[src/rtl/paper_cpu_ctrl.sv]
// Multi-cycle FETCH/DECODE/EXEC sequencer for the 2-bit paper processor.
// Every output is registered from the next-state decode, so outputs line up with the state they belong to.
module paper_cpu_ctrl #(
   parameter int              PC_W     = 4,
   parameter logic [PC_W-1:0] RESET_PC = {PC_W{1'b0}}
) (
   input  logic            clk,
   input  logic            rst_n,
   input  logic            run,
   input  logic            step,
   output logic [PC_W-1:0] imem_addr,
   output logic            imem_rd,
   input  logic [7:0]      imem_data,
   input  logic [1:0]      dp_q,
   output logic            dp_a1,
   output logic            dp_a0,
   output logic            dp_s,
   output logic            dp_en,
   output logic            busy,
   output logic            halted
);

   typedef enum logic [2:0] {
      ST_IDLE   = 3'd0,
      ST_FETCH  = 3'd1,
      ST_DECODE = 3'd2,
      ST_EXEC   = 3'd3,
      ST_HALT   = 3'd4
   } state_t;

   localparam logic [1:0]      OP_NOP  = 2'b00;
   localparam logic [1:0]      OP_DP   = 2'b01;
   localparam logic [1:0]      OP_JMP  = 2'b10;
   localparam logic [1:0]      OP_HALT = 2'b11;
   localparam logic [PC_W-1:0] PC_ONE  = {{(PC_W-1){1'b0}}, 1'b1};

   state_t          state_r, state_s;
   logic [PC_W-1:0] pc_r, pc_s;
   logic [7:0]      ir_r, ir_s;
   logic            step_latched_r, step_latched_s;
   logic [PC_W-1:0] pc_inc_s, jmp_tgt_s;
   logic            dp_a1_s, dp_a0_s, dp_s_s, dp_en_s;
   logic            imem_rd_r, busy_r, halted_r;
   logic            dp_a1_r, dp_a0_r, dp_s_r, dp_en_r;

   assign pc_inc_s  = pc_r + PC_ONE;
   assign jmp_tgt_s = ir_r[PC_W-1:0];

   // Next-state, PC/IR update and next-cycle datapath control decode
   always_comb begin
      state_s        = state_r;
      pc_s           = pc_r;
      ir_s           = ir_r;
      step_latched_s = step_latched_r;
      dp_a1_s        = 1'b0;
      dp_a0_s        = 1'b0;
      dp_s_s         = 1'b0;
      dp_en_s        = 1'b0;
      case (state_r)
         ST_IDLE: begin
            if (run) begin
               state_s        = ST_FETCH;
               step_latched_s = 1'b0;
            end else if (step) begin
               state_s        = ST_FETCH;
               step_latched_s = 1'b1;
            end else begin
               state_s        = ST_IDLE;
            end
         end
         ST_FETCH: begin
            state_s = ST_DECODE;
         end
         ST_DECODE: begin
            ir_s    = imem_data;
            state_s = ST_EXEC;
            // DP controls are prepared here so the registered pulse lands exactly on EXEC
            if (imem_data[7:6] == OP_DP) begin
               dp_a1_s = imem_data[5];
               dp_a0_s = imem_data[4];
               dp_s_s  = imem_data[0];
               dp_en_s = 1'b1;
            end else begin
               dp_en_s = 1'b0;
            end
         end
         ST_EXEC: begin
            case (ir_r[7:6])
               OP_NOP:  pc_s = pc_inc_s;
               OP_DP:   pc_s = pc_inc_s;
               OP_JMP: begin
                  case (ir_r[5:4])
                     2'b00:   pc_s = (dp_q == 2'b00) ? jmp_tgt_s : pc_inc_s;
                     2'b01:   pc_s = jmp_tgt_s;
                     default: pc_s = pc_inc_s;
                  endcase
               end
               OP_HALT: pc_s = pc_r;
               default: pc_s = pc_r;
            endcase
            if (ir_r[7:6] == OP_HALT) begin
               state_s        = ST_HALT;
               step_latched_s = 1'b0;
            end else if (step_latched_r || !run) begin
               state_s        = ST_IDLE;
               step_latched_s = 1'b0;
            end else begin
               state_s        = ST_FETCH;
            end
         end
         ST_HALT: begin
            state_s = ST_HALT;
         end
         default: begin
            state_s        = ST_IDLE;
            pc_s           = RESET_PC;
            ir_s           = 8'h00;
            step_latched_s = 1'b0;
         end
      endcase
   end

   // State, PC, IR and registered output flops
   always_ff @(posedge clk or negedge rst_n) begin
      if (!rst_n) begin
         state_r        <= ST_IDLE;
         pc_r           <= RESET_PC;
         ir_r           <= 8'h00;
         step_latched_r <= 1'b0;
         imem_rd_r      <= 1'b0;
         busy_r         <= 1'b0;
         halted_r       <= 1'b0;
         dp_a1_r        <= 1'b0;
         dp_a0_r        <= 1'b0;
         dp_s_r         <= 1'b0;
         dp_en_r        <= 1'b0;
      end else begin
         state_r        <= state_s;
         pc_r           <= pc_s;
         ir_r           <= ir_s;
         step_latched_r <= step_latched_s;
         imem_rd_r      <= (state_s == ST_FETCH);
         busy_r         <= (state_s == ST_FETCH) || (state_s == ST_DECODE) ||
                           (state_s == ST_EXEC);
         halted_r       <= (state_s == ST_HALT);
         dp_a1_r        <= dp_a1_s;
         dp_a0_r        <= dp_a0_s;
         dp_s_r         <= dp_s_s;
         dp_en_r        <= dp_en_s;
      end
   end

   assign imem_addr = pc_r;
   assign imem_rd   = imem_rd_r;
   assign busy      = busy_r;
   assign halted    = halted_r;
   assign dp_a1     = dp_a1_r;
   assign dp_a0     = dp_a0_r;
   assign dp_s      = dp_s_r;
   assign dp_en     = dp_en_r;

endmodule

[config.mk]
export PLATFORM = ihp-sg13g2
export DESIGN_NAME = paper_cpu_ctrl
export DESIGN_NICKNAME = d
export VERILOG_FILES = /design/src/rtl/paper_cpu_ctrl.sv
export SDC_FILE = /design/constraint.sdc
export NUM_CORES = 1
export LEC_CHECK = 0
export ABC_AREA = 1
export BUFFER_PORTS_ARGS = -buffer_cell sg13g2_buf_2
export CORE_AREA = 20 20 83 86
export CTS_CLUSTER_DIAMETER = 120
export DETAILED_ROUTE_END_ITERATION = 10
export DIE_AREA = 0 0 103 106
export PLACE_DENSITY = 0.8
export SETUP_SLACK_MARGIN = 0.5
export SYNTH_ARGS = -nofsm -noshare
export SYNTH_HDL_FRONTEND = slang
export SYNTH_SLANG_ARGS = --single-unit
[constraint.sdc]
create_clock -name clk -period 1.2 [get_ports clk]
set_input_delay 0.06 -clock clk [delete_from_list [all_inputs] [get_ports clk]]
set_output_delay 0.06 -clock clk [all_outputs]
set_load 0.02 [all_outputs]
==> results.json, run 1 <==
{
  "status": "finished, final reports clean",
  "synth_seq_cells": 22,
  "well_tap_count": 0,
  "largest_reg_flops": 8,
  "antenna_cells": 0,
  "die_w_um": 103,
  "grt_pass1_vias": 941,
  "groute.usage.overall_pct": 5.00,
  "wl_metal4_um": 316,
  "cts.reportedPaths.clkPinSlew_ns": 0.07,
  "fin_skew_ns": 0.00795,
  "placement_rows": 16,
  "start_util_pct": 50.0,
  "worst-setup-path-type": "reg2reg",
  "slowest_delay_ns": 0.24,
  "first_iter_violations": 83,
  "io_buffer_count": 24,
  "regMostFlops": "ir_r",
  "num_vias": 993,
  "clock_latency_ns": 0.20,
  "vias_per_cell": 5.34,
  "power_switching_mw": 0.921,
  "clock_sinks": 22,
  "dr_wl_metal3_mm": 1.41,
  "dp_worst_setup_slack_ns": 0.288,
  "place.gp.congestion": 0.486,
  "syn_inst": 118,
  "drt_first_pass_iters": 4,
  "yosys-top-cells-area": "dfrbpq_1 57%, nand2_1 9.2%, o21ai_1 6.2%",
  "switching_share_pct": 30.5,
  "synth.avg_cell_area_um2": 16.0,
  "synth_nets": 132,
  "tns_ns": 0,
  "relSlewSlack_pct": 91.2,
  "drc_errors": 0,
  "max_freq_mhz": 1140,
  "worstPathMaxFanout": 5,
  "required_ns": 1.27,
  "wl_metal2_mm": 2.28,
  "crit_path_top_delay_cell": "dfrbpq_2",
  "yosysMostFrequentCell": "nand2_1",
  "area_delta_synth_final_pct": 44.3,
  "antenna_left": 0,
  "cts_buffers": 5,
  "worst_path_most_repeated_cell": "nand2_2",
  "ys.flop_type": "dfrbpq_1",
  "synth.distinct_cells": 17,
  "peakVddDrop_uv": 13200,
  "max_cap_viol_count": 0,
  "antenna_found_initial": 0,
  "dieArea_mm2": 0.0109,
  "grt_pass1_wl_mm": 5.77,
  "tightest_slew_ns": 0.220,
  "hpwl_mm": 2.52,
  "cts.path.max_buffers": 2,
  "io_pins": 25,
  "nets": 199,
  "drv_fanout": 0,
  "syn_area_mm2": 0.00189,
  "gr-total-overflow": 0,
  "critPathCaptureType": "flip-flop",
  "critPathLaunchType": "flip-flop",
  "setup_slack_ns": 0.322,
  "drt-wirelength-per-cell_um": 21.6,
  "netlist.area_leader.share_pct": 57.1,
  "critical_path_buf_inv_count": 3,
  "critPathTopFamily": "flip-flops",
  "routed_wl_mm": 4.01,
  "drive_gt1_share_pct": 45.7,
  "min_period_ns": 0.878,
  "comb_power_share_pct": 42.5,
  "synth_top_cells_by_count": "24 x nand2_1, 22 x dfrbpq_1, 15 x inv_1",
  "rsz0062_at_grt": "yes",
  "finalHoldViolations": 0,
  "setup_viol": 0,
  "slew_violations": 0,
  "leakagePower_nw": 87.8,
  "intPower_mw": 2.09,
  "crit_path_cell_trace": "inv_4, nor3_2, buf_1, nor2_2, buf_2, nand2_2, nand2_2, o21ai_1",
  "cts_root_buf": "buf_2",
  "yosys_warnings": 1,
  "fillCellCount": 174,
  "grt_max_degree": 9,
  "clockPowerShare_pct": 8.2,
  "final.period_utilization_pct": 73.2,
  "core_region_area_mm2": 0.00377,
  "die_height_um": 106,
  "p_seq_share_pct": 49.3,
  "arrival_ns": 0.95,
  "min_path_type": "in2async",
  "synth_top_area_cell": "dfrbpq_1",
  "synth-seq-area-share_pct": 57.1,
  "powerDensity_mw_per_mm2": 1110,
  "cts.htree.levels": 2,
  "cts_tree": "built"
}
[path summary, 6_finish.rpt]
path                           startpoint        endpoint  slack [ns]  cells past startpoint
min                                 rst_n         ir_r[6]        0.09                      1
min reg2reg                step_latched_r  step_latched_r        0.31                      2
max                            state_r[1]  step_latched_r        0.32                      8
max in group asynchronous           rst_n    imem_addr[1]        0.81                      2
min in group clk                      run  step_latched_r        0.09                      3
max reg2reg                    state_r[1]  step_latched_r        0.32                      8
[layout make-up]
cell class | count | area [um^2] | area share (%)
multi-input cells | 79 | 787 | 28.9
inverters | 17 | 122 | 4.46
repair buffers | 60 | 664 | 24.4
clock inverters | 2 | 10.9 | 0.400
flip-flops and latches | 22 | 1090 | 39.9
clock buffers | 6 | 52.6 | 1.93
[routing by layer]
metal	global-route usage (%)	vias to the layer above	share of wire (%)
Metal5	0	-	0
Metal1	-	519	-
Metal3	5.99	39	35
Metal4	0	0	7.9
Metal2	15.5	435	57
[metrics by stage]
step | instance area [um^2] | hold slack [ns] | total power, mW | instances | util [%]
finish | 2720 | 0.0908 | 3.02 | 186 | 72.2
global route | 2720 | 0.0675 | 3.19 | 186 | 72.2
CTS | 2440 | 0.00983 | 2.76 | 170 | 64.7
detailed placement | 2140 | 0.203 | 2.25 | 145 | 56.8
global placement | 2140 | 0.199 | 2.23 | 145 | 56.8
floorplan | 1900 | 0.122 | 2.01 | 118 | -
[cell families after synthesis]
group                     synth area share (%)
AOI/OAI and AO/OA                         7.21
and+or+nand+nor                           29.4
buffers and inverters                     5.48
DFF                                       57.1
xor gates and xnor gates                 0.769
[power groups by stage]
stage	Clock (mW)	Sequential [mW]	Combinational, mW
after floorplan	0	1.51	0.500
after global placement	0	1.47	0.756
after detailed placement	0	1.48	0.764
after CTS	0.255	1.48	1.03
after global routing	0.288	1.51	1.39
final	0.246	1.49	1.28
[placed cells by master, fill, tap and decap left out]
cell type / count
nor3_2: 2
xor2_1: 1
nor2_2: 5
buf_16: 1
dlygate4sd3_1: 7
dfrbpq_1: 17
nor2_1: 5
buf_8: 5
inv_4: 4
nand2_1: 8
inv_2: 4
nand3_1: 8
nand2_2: 25
a21oi_2: 1
dfrbpq_2: 5
nand2b_1: 2
nor2b_2: 3
a21oi_1: 1
or2_1: 2
buf_1: 23
nor2b_1: 2
nand3b_1: 1
inv_1: 11
o21ai_1: 13
buf_2: 30
[what timing repair did]
| action | 4_1_cts | 5_1_grt |
|---|---|---|
| endpoints found under the setup margin | 22 | 23 |
| pin swaps | 12 | 10 |
| setup buffers | 16 | 10 |
| hold buffers | 1 | 6 |
| gates resized for setup | 25 | 17 |
| endpoints found under the hold margin | 1 | 7 |
(Power assumes the default switching activity.)
==> run 2: changes to the inputs <==
--- a/config.mk
+++ b/config.mk
@@ -7,11 +7,11 @@
 export LEC_CHECK = 0
 export ABC_AREA = 1
 export BUFFER_PORTS_ARGS = -buffer_cell sg13g2_buf_2
-export CORE_AREA = 20 20 83 86
+export CORE_MARGIN = 20
+export CORE_UTILIZATION = 48
 export CTS_CLUSTER_DIAMETER = 120
 export DETAILED_ROUTE_END_ITERATION = 10
-export DIE_AREA = 0 0 103 106
-export PLACE_DENSITY = 0.8
+export PLACE_DENSITY = 0.82
 export SETUP_SLACK_MARGIN = 0.5
 export SYNTH_ARGS = -nofsm -noshare
 export SYNTH_HDL_FRONTEND = slang
==> constraint.sdc (replaced) <==
create_clock -name clk -period 0.8 [get_ports clk]
set_input_delay 0.04 -clock clk [delete_from_list [all_inputs] [get_ports clk]]
set_output_delay 0.04 -clock clk [all_outputs]
set_load 0.02 [all_outputs]
==> results.json, run 2 (synthesized netlist as in run 1, its figures left out) <==
{
  "largest_reg_flops": 8,
  "max_cap_viol_count": 0,
  "drt-wirelength-per-cell_um": 23.5,
  "fin_skew_ns": 0.00869,
  "crit_path_cell_trace": "buf_2, nor2_2, nor2_2, nor2b_2, nand3_1, nand2_2",
  "final_common_cell": "buf_2",
  "violations": "hold timing, setup timing",
  "powerDensity_mw_per_mm2": 1680,
  "dieArea_mm2": 0.0105,
  "dr_wl_metal3_mm": 1.56,
  "grt_pass1_wl_mm": 6.83,
  "regMostFlops": "ir_r",
  "final.period_utilization_pct": 109,
  "setup_slack_ns": -0.0730,
  "critPathLaunchType": "flip-flop",
  "min_path_type": "in2reg",
  "cts_root_buf": "buf_2",
  "area_delta_synth_final_pct": 44.9,
  "hpwl_mm": 2.98,
  "rsz0062_at_grt": "yes",
  "worst_path_most_repeated_cell": "nor2_2",
  "drive_gt1_share_pct": 48.6,
  "antenna_cells": 0,
  "well_tap_count": 0,
  "required_ns": 0.89,
  "cts.htree.levels": 2,
  "cts.path.max_buffers": 2,
  "wl_metal4_um": 149,
  "crit_path_top_delay_cell": "dfrbpq_2",
  "switching_share_pct": 30.5,
  "grt_max_degree": 9,
  "antenna_left": 0,
  "relSlewSlack_pct": 92.0,
  "grt_pass1_vias": 1025,
  "min_period_ns": 0.873,
  "slew_violations": 0,
  "holdWs_ns": -0.00512,
  "fin_util_pct": 77.3,
  "critPathCaptureType": "flip-flop",
  "arrival_ns": 0.97,
  "placement_rows": 15,
  "clockPowerShare_pct": 8.0,
  "tightest_slew_ns": 0.200,
  "nets": 195,
  "p_seq_share_pct": 49.5,
  "drt_first_pass_iters": 4,
  "finalHoldViolations": 1,
  "vias_per_cell": 5.64,
  "clock_latency_ns": 0.20,
  "drc_errors": 0,
  "power_mw": 4.59,
  "status": "finished with violations",
  "worst-setup-path-type": "reg2reg",
  "cts_tree": "built",
  "antenna_found_initial": 0,
  "clock_sinks": 22,
  "setup_viol": 19,
  "first_iter_violations": 74,
  "groute.usage.overall_pct": 5.98,
  "worstPathMaxFanout": 4,
  "num_vias": 1021,
  "io_pins": 25,
  "leakagePower_nw": 77.6,
  "final_cell_mix": "28 x buf_2, 19 x nand2_1, 19 x buf_1",
  "cts.reportedPaths.clkPinSlew_ns": 0.07,
  "critical_path_buf_inv_count": 1,
  "start_util_pct": 53.3,
  "die_w_um": 103,
  "place.gp.congestion": 0.509,
  "cts_buffers": 5,
  "wl_metal2_mm": 2.55,
  "max_freq_mhz": 1150,
  "intPower_mw": 3.19,
  "core_region_area_mm2": 0.00354,
  "io_buffer_count": 24,
  "peakVddDrop_uv": 26100,
  "r2r_slack_ns": -0.07,
  "critPathTopFamily": "simple AND/OR/NAND/NOR gates",
  "slowest_delay_ns": 0.24,
  "die_height_um": 103,
  "gr-total-overflow": 0,
  "drv_fanout": 0,
  "comb_power_share_pct": 42.5,
  "routed_wl_mm": 4.26,
  "power_switching_mw": 1.40
}
==> run 2: cell count changes in the layout (fill, tap and decap cells not counted) <==
| cell | delta |
|---|---|
| buf_2 | -2 |
| buf_16 | +1 |
| buf_1 | -4 |
| buf_4 | +1 |
| buf_8 | +6 |
| inv_1 | +1 |
| dfrbpq_2 | +9 |
| nand2_1 | +11 |
| inv_4 | -1 |
| nand2_2 | -11 |
| dfrbpq_1 | -9 |
| dlygate4sd3_1 | -7 |
==> run 2: through the flow <==
stage | cell area, um^2 | worst slack (ns) | setup TNS, ns | std cells | hold WS, ns
floorplan | 1910 | -0.0694 | -0.271 | 118 | 0.102
global placement | 2310 | 0.00310 | 0 | 166 | 0.178
detailed placement | 2310 | -0.0696 | -0.547 | 166 | 0.178
CTS | 2680 | -0.0391 | -0.454 | 179 | -0.0405
global route | 2730 | -0.116 | -1.89 | 181 | -0.0323
finish | 2730 | -0.0730 | -0.733 | 181 | -0.00512
==> run 2: repair_timing <==
action	4_1_cts	5_1_grt
resized for setup	35	12
hold endpoints to repair	4	4
endpoints found under the setup margin	33	33
pin swaps	8	5
setup buffers	6	2
==> run 2: worst paths after layout <==
| check | from | end | cells after the start |
|---|---|---|---|
| max in group asynchronous | rst_n | imem_rd | 2 |
| worst min-delay path | imem_data[4] | dp_a0 | 2 |
| worst max register to register | state_r[1] | imem_addr[3] | 6 |
| min in group asynchronous | rst_n | dp_en | 1 |
| worst min register to register | step_latched_r | step_latched_r | 2 |
| worst max-delay path | state_r[1] | imem_addr[3] | 6 |
==> run 2: power groups by stage <==
stage,combinational (mW),sequential (mW),clock (mW)
after global routing,2.10,2.29,0.413
after global placement,1.30,2.21,0
final,1.95,2.27,0.368
after detailed placement,1.37,2.22,0
after CTS,1.78,2.24,0.378
after floorplan,0.750,2.28,0
==> run 2: cell type report <==
type | count | area, um^2
multi-input cells | 79 | 748
flip-flops and latches | 22 | 1100
clock inverters | 2 | 10.9
repair buffers | 56 | 711
clock buffers | 5 | 45.4
inverters | 17 | 116
fillers | 144 | 804
==> run 2: worst reg2reg max path, delay by kind of cell (launching register included) <==
family | cells | stage delay (ns)
buf+inv | 1 | 0.10
flops | 1 | 0.24
simple gates | 5 | 0.43
==> run 2: metal layers <==
| layer | up-vias | track usage, % | part of all wire (%) |
|---|---|---|---|
| Metal5 | - | 0 | 0 |
| Metal4 | 0 | 0 | 3.5 |
| Metal3 | 33 | 8.07 | 37 |
| Metal2 | 476 | 17.1 | 60 |
| Metal1 | 512 | - | - |
==> run 3: changes to the inputs <==
==> constraint.sdc (replaced) <==
create_clock -name clk -period 0.8 [get_ports clk]
set_input_delay 0.08 -clock clk [delete_from_list [all_inputs] [get_ports clk]]
set_output_delay 0.08 -clock clk [all_outputs]
set_load 0.02 [all_outputs]
==> results.json, run 3 (synthesized netlist as in run 1, its figures left out) <==
{
  "min_path_type": "in2reg",
  "place.gp.congestion": 0.489,
  "critPathCaptureType": "flip-flop",
  "cts.reportedPaths.clkPinSlew_ns": 0.08,
  "grt_util_metal4_pct": 0,
  "cts_root_buf": "buf_2",
  "fillCellCount": 125,
  "start_util_pct": 53.3,
  "die_height_um": 103,
  "grt_max_degree": 9,
  "regMostFlops": "ir_r",
  "cts_tree": "built",
  "tns_ns": -0.938,
  "relSlewSlack_pct": 93.8,
  "slowest_delay_ns": 0.24,
  "routed_wl_mm": 4.43,
  "violations": "hold timing, setup timing",
  "critPathTopFamily": "simple AND/OR/NAND/NOR gates",
  "area_delta_synth_final_pct": 50.6,
  "hold_start": "imem_data[7]",
  "critPathLaunch": "state_r[1]",
  "grt_pass1_wl_mm": 6.44,
  "largest_reg_flops": 8,
  "antenna_left": 0,
  "worstReg2RegStart": "state_r[1]",
  "drt-wirelength-per-cell_um": 24.5,
  "critical_path_buf_inv_count": 3,
  "min_period_ns": 0.894,
  "required_ns": 0.90,
  "metal3_usage_pct": 6.91,
  "rsz0062_at_grt": "yes",
  "num_vias": 1009,
  "worst-setup-path-type": "reg2reg",
  "grt-busiest-layer": "Metal2",
  "final_common_cell": "nand2_2",
  "setup_viol": 18,
  "reg2regPathDepth": 7,
  "grt_pass1_vias": 978,
  "drv_fanout": 0,
  "cp_num_cells": 7,
  "first_iter_violations": 67,
  "worstPathMaxFanout": 5,
  "leakagePower_nw": 76.2,
  "cts.path.max_buffers": 2,
  "die_w_um": 103,
  "antenna_cells": 0,
  "final.period_utilization_pct": 112,
  "max_cap_viol_count": 0,
  "globalRoutemetal2Util_pct": 17.2,
  "min_path_cells": 2,
  "clock_latency_ns": 0.21,
  "final_cell_mix": "23 x nand2_2, 22 x buf_1, 20 x buf_2",
  "peakVddDrop_uv": 21600,
  "groute.usage.overall_pct": 5.68,
  "powerDensity_mw_per_mm2": 1710,
  "slew_violations": 0,
  "drc_errors": 0,
  "fin_skew_ns": 0.0166,
  "crit_path_cell_trace": "inv_4, nor3_2, buf_8, nand2_2, nor2_2, inv_2, nor2b_1",
  "vias_per_cell": 5.57,
  "hpwl_mm": 2.81,
  "cts.htree.levels": 2,
  "gr-total-overflow": 0,
  "antenna_found_initial": 0,
  "drive_gt1_share_pct": 49.7,
  "io_pins": 25,
  "tightest_slew_ns": 0.155,
  "clock_sinks": 22,
  "io_buffer_count": 24,
  "dieArea_mm2": 0.0105,
  "critPathLaunchType": "flip-flop",
  "max_freq_mhz": 1120,
  "crit_path_top_delay_cell": "dfrbpq_2",
  "drt_first_pass_iters": 4,
  "holdWs_ns": -0.000195,
  "core_region_area_mm2": 0.00354,
  "status": "finished with violations",
  "arrival_ns": 0.99,
  "finalHoldViolations": 1,
  "nets": 194,
  "placement_rows": 15,
  "cts_buffers": 5,
  "well_tap_count": 0,
  "dp_worst_setup_slack_ns": -0.0683,
  "setup_slack_ns": -0.0938
}
-- run 3: final timing paths --
kind / end / slack, ns
setup reg to reg: dp_a0 / -0.09
setup / recovery: dp_a0 / -0.09
hold / removal: dp_en / -0.0002
max in group asynchronous: halted / 0.52
min in group asynchronous: dp_a1 / 0.14
hold reg to reg: ir_r[0] / 0.32
-- run 3: routing by layer --
layer   part of all wire [%]  wire length [um]  vias up
Metal2                    61              2680      458
Metal3                    34              1520       37
Metal1                     -                 -      514
Metal5                     0                 0        -
Metal4                   5.1               227        0
-- run 3: where the power goes --
group | total [mW] | switching [mW] | internal (mW)
logic | 2.19 | 1.02 | 1.17
clock network | 0.395 | 0.249 | 0.147
registers | 2.27 | 0.235 | 2.04
total | 4.86 | 1.50 | 3.35
-- run 3: final cells by class --
type / instances / area (um^2) / share of cell area [%]
repair buffers: 55 / 780 / 27.5
clock inverters: 2 / 10.9 / 0.383
clock buffers: 6 / 52.6 / 1.85
multi-input cells: 79 / 782 / 27.5
inverters: 17 / 122 / 4.28
flip-flops and latches: 22 / 1090 / 38.5
-- run 3: timing repair --
item	CTS	global route
gates resized for setup	44	4
endpoints found under the hold margin	1	1
pin swaps	15	7
endpoints found under the setup margin	33	33
setup buffers	7	4
-- run 3: stage by stage --
| step | area, um^2 | power [mW] | std cells | util, % |
|---|---|---|---|---|
| after floorplan | 1910 | 3.04 | 118 | - |
| after global placement | 2330 | 3.54 | 162 | 65.7 |
| after detailed placement | 2330 | 3.62 | 162 | 65.7 |
| after CTS | 2800 | 4.71 | 177 | 79.2 |
| after global routing | 2840 | 5.10 | 181 | 80.3 |
| final | 2840 | 4.86 | 181 | 80.3 |
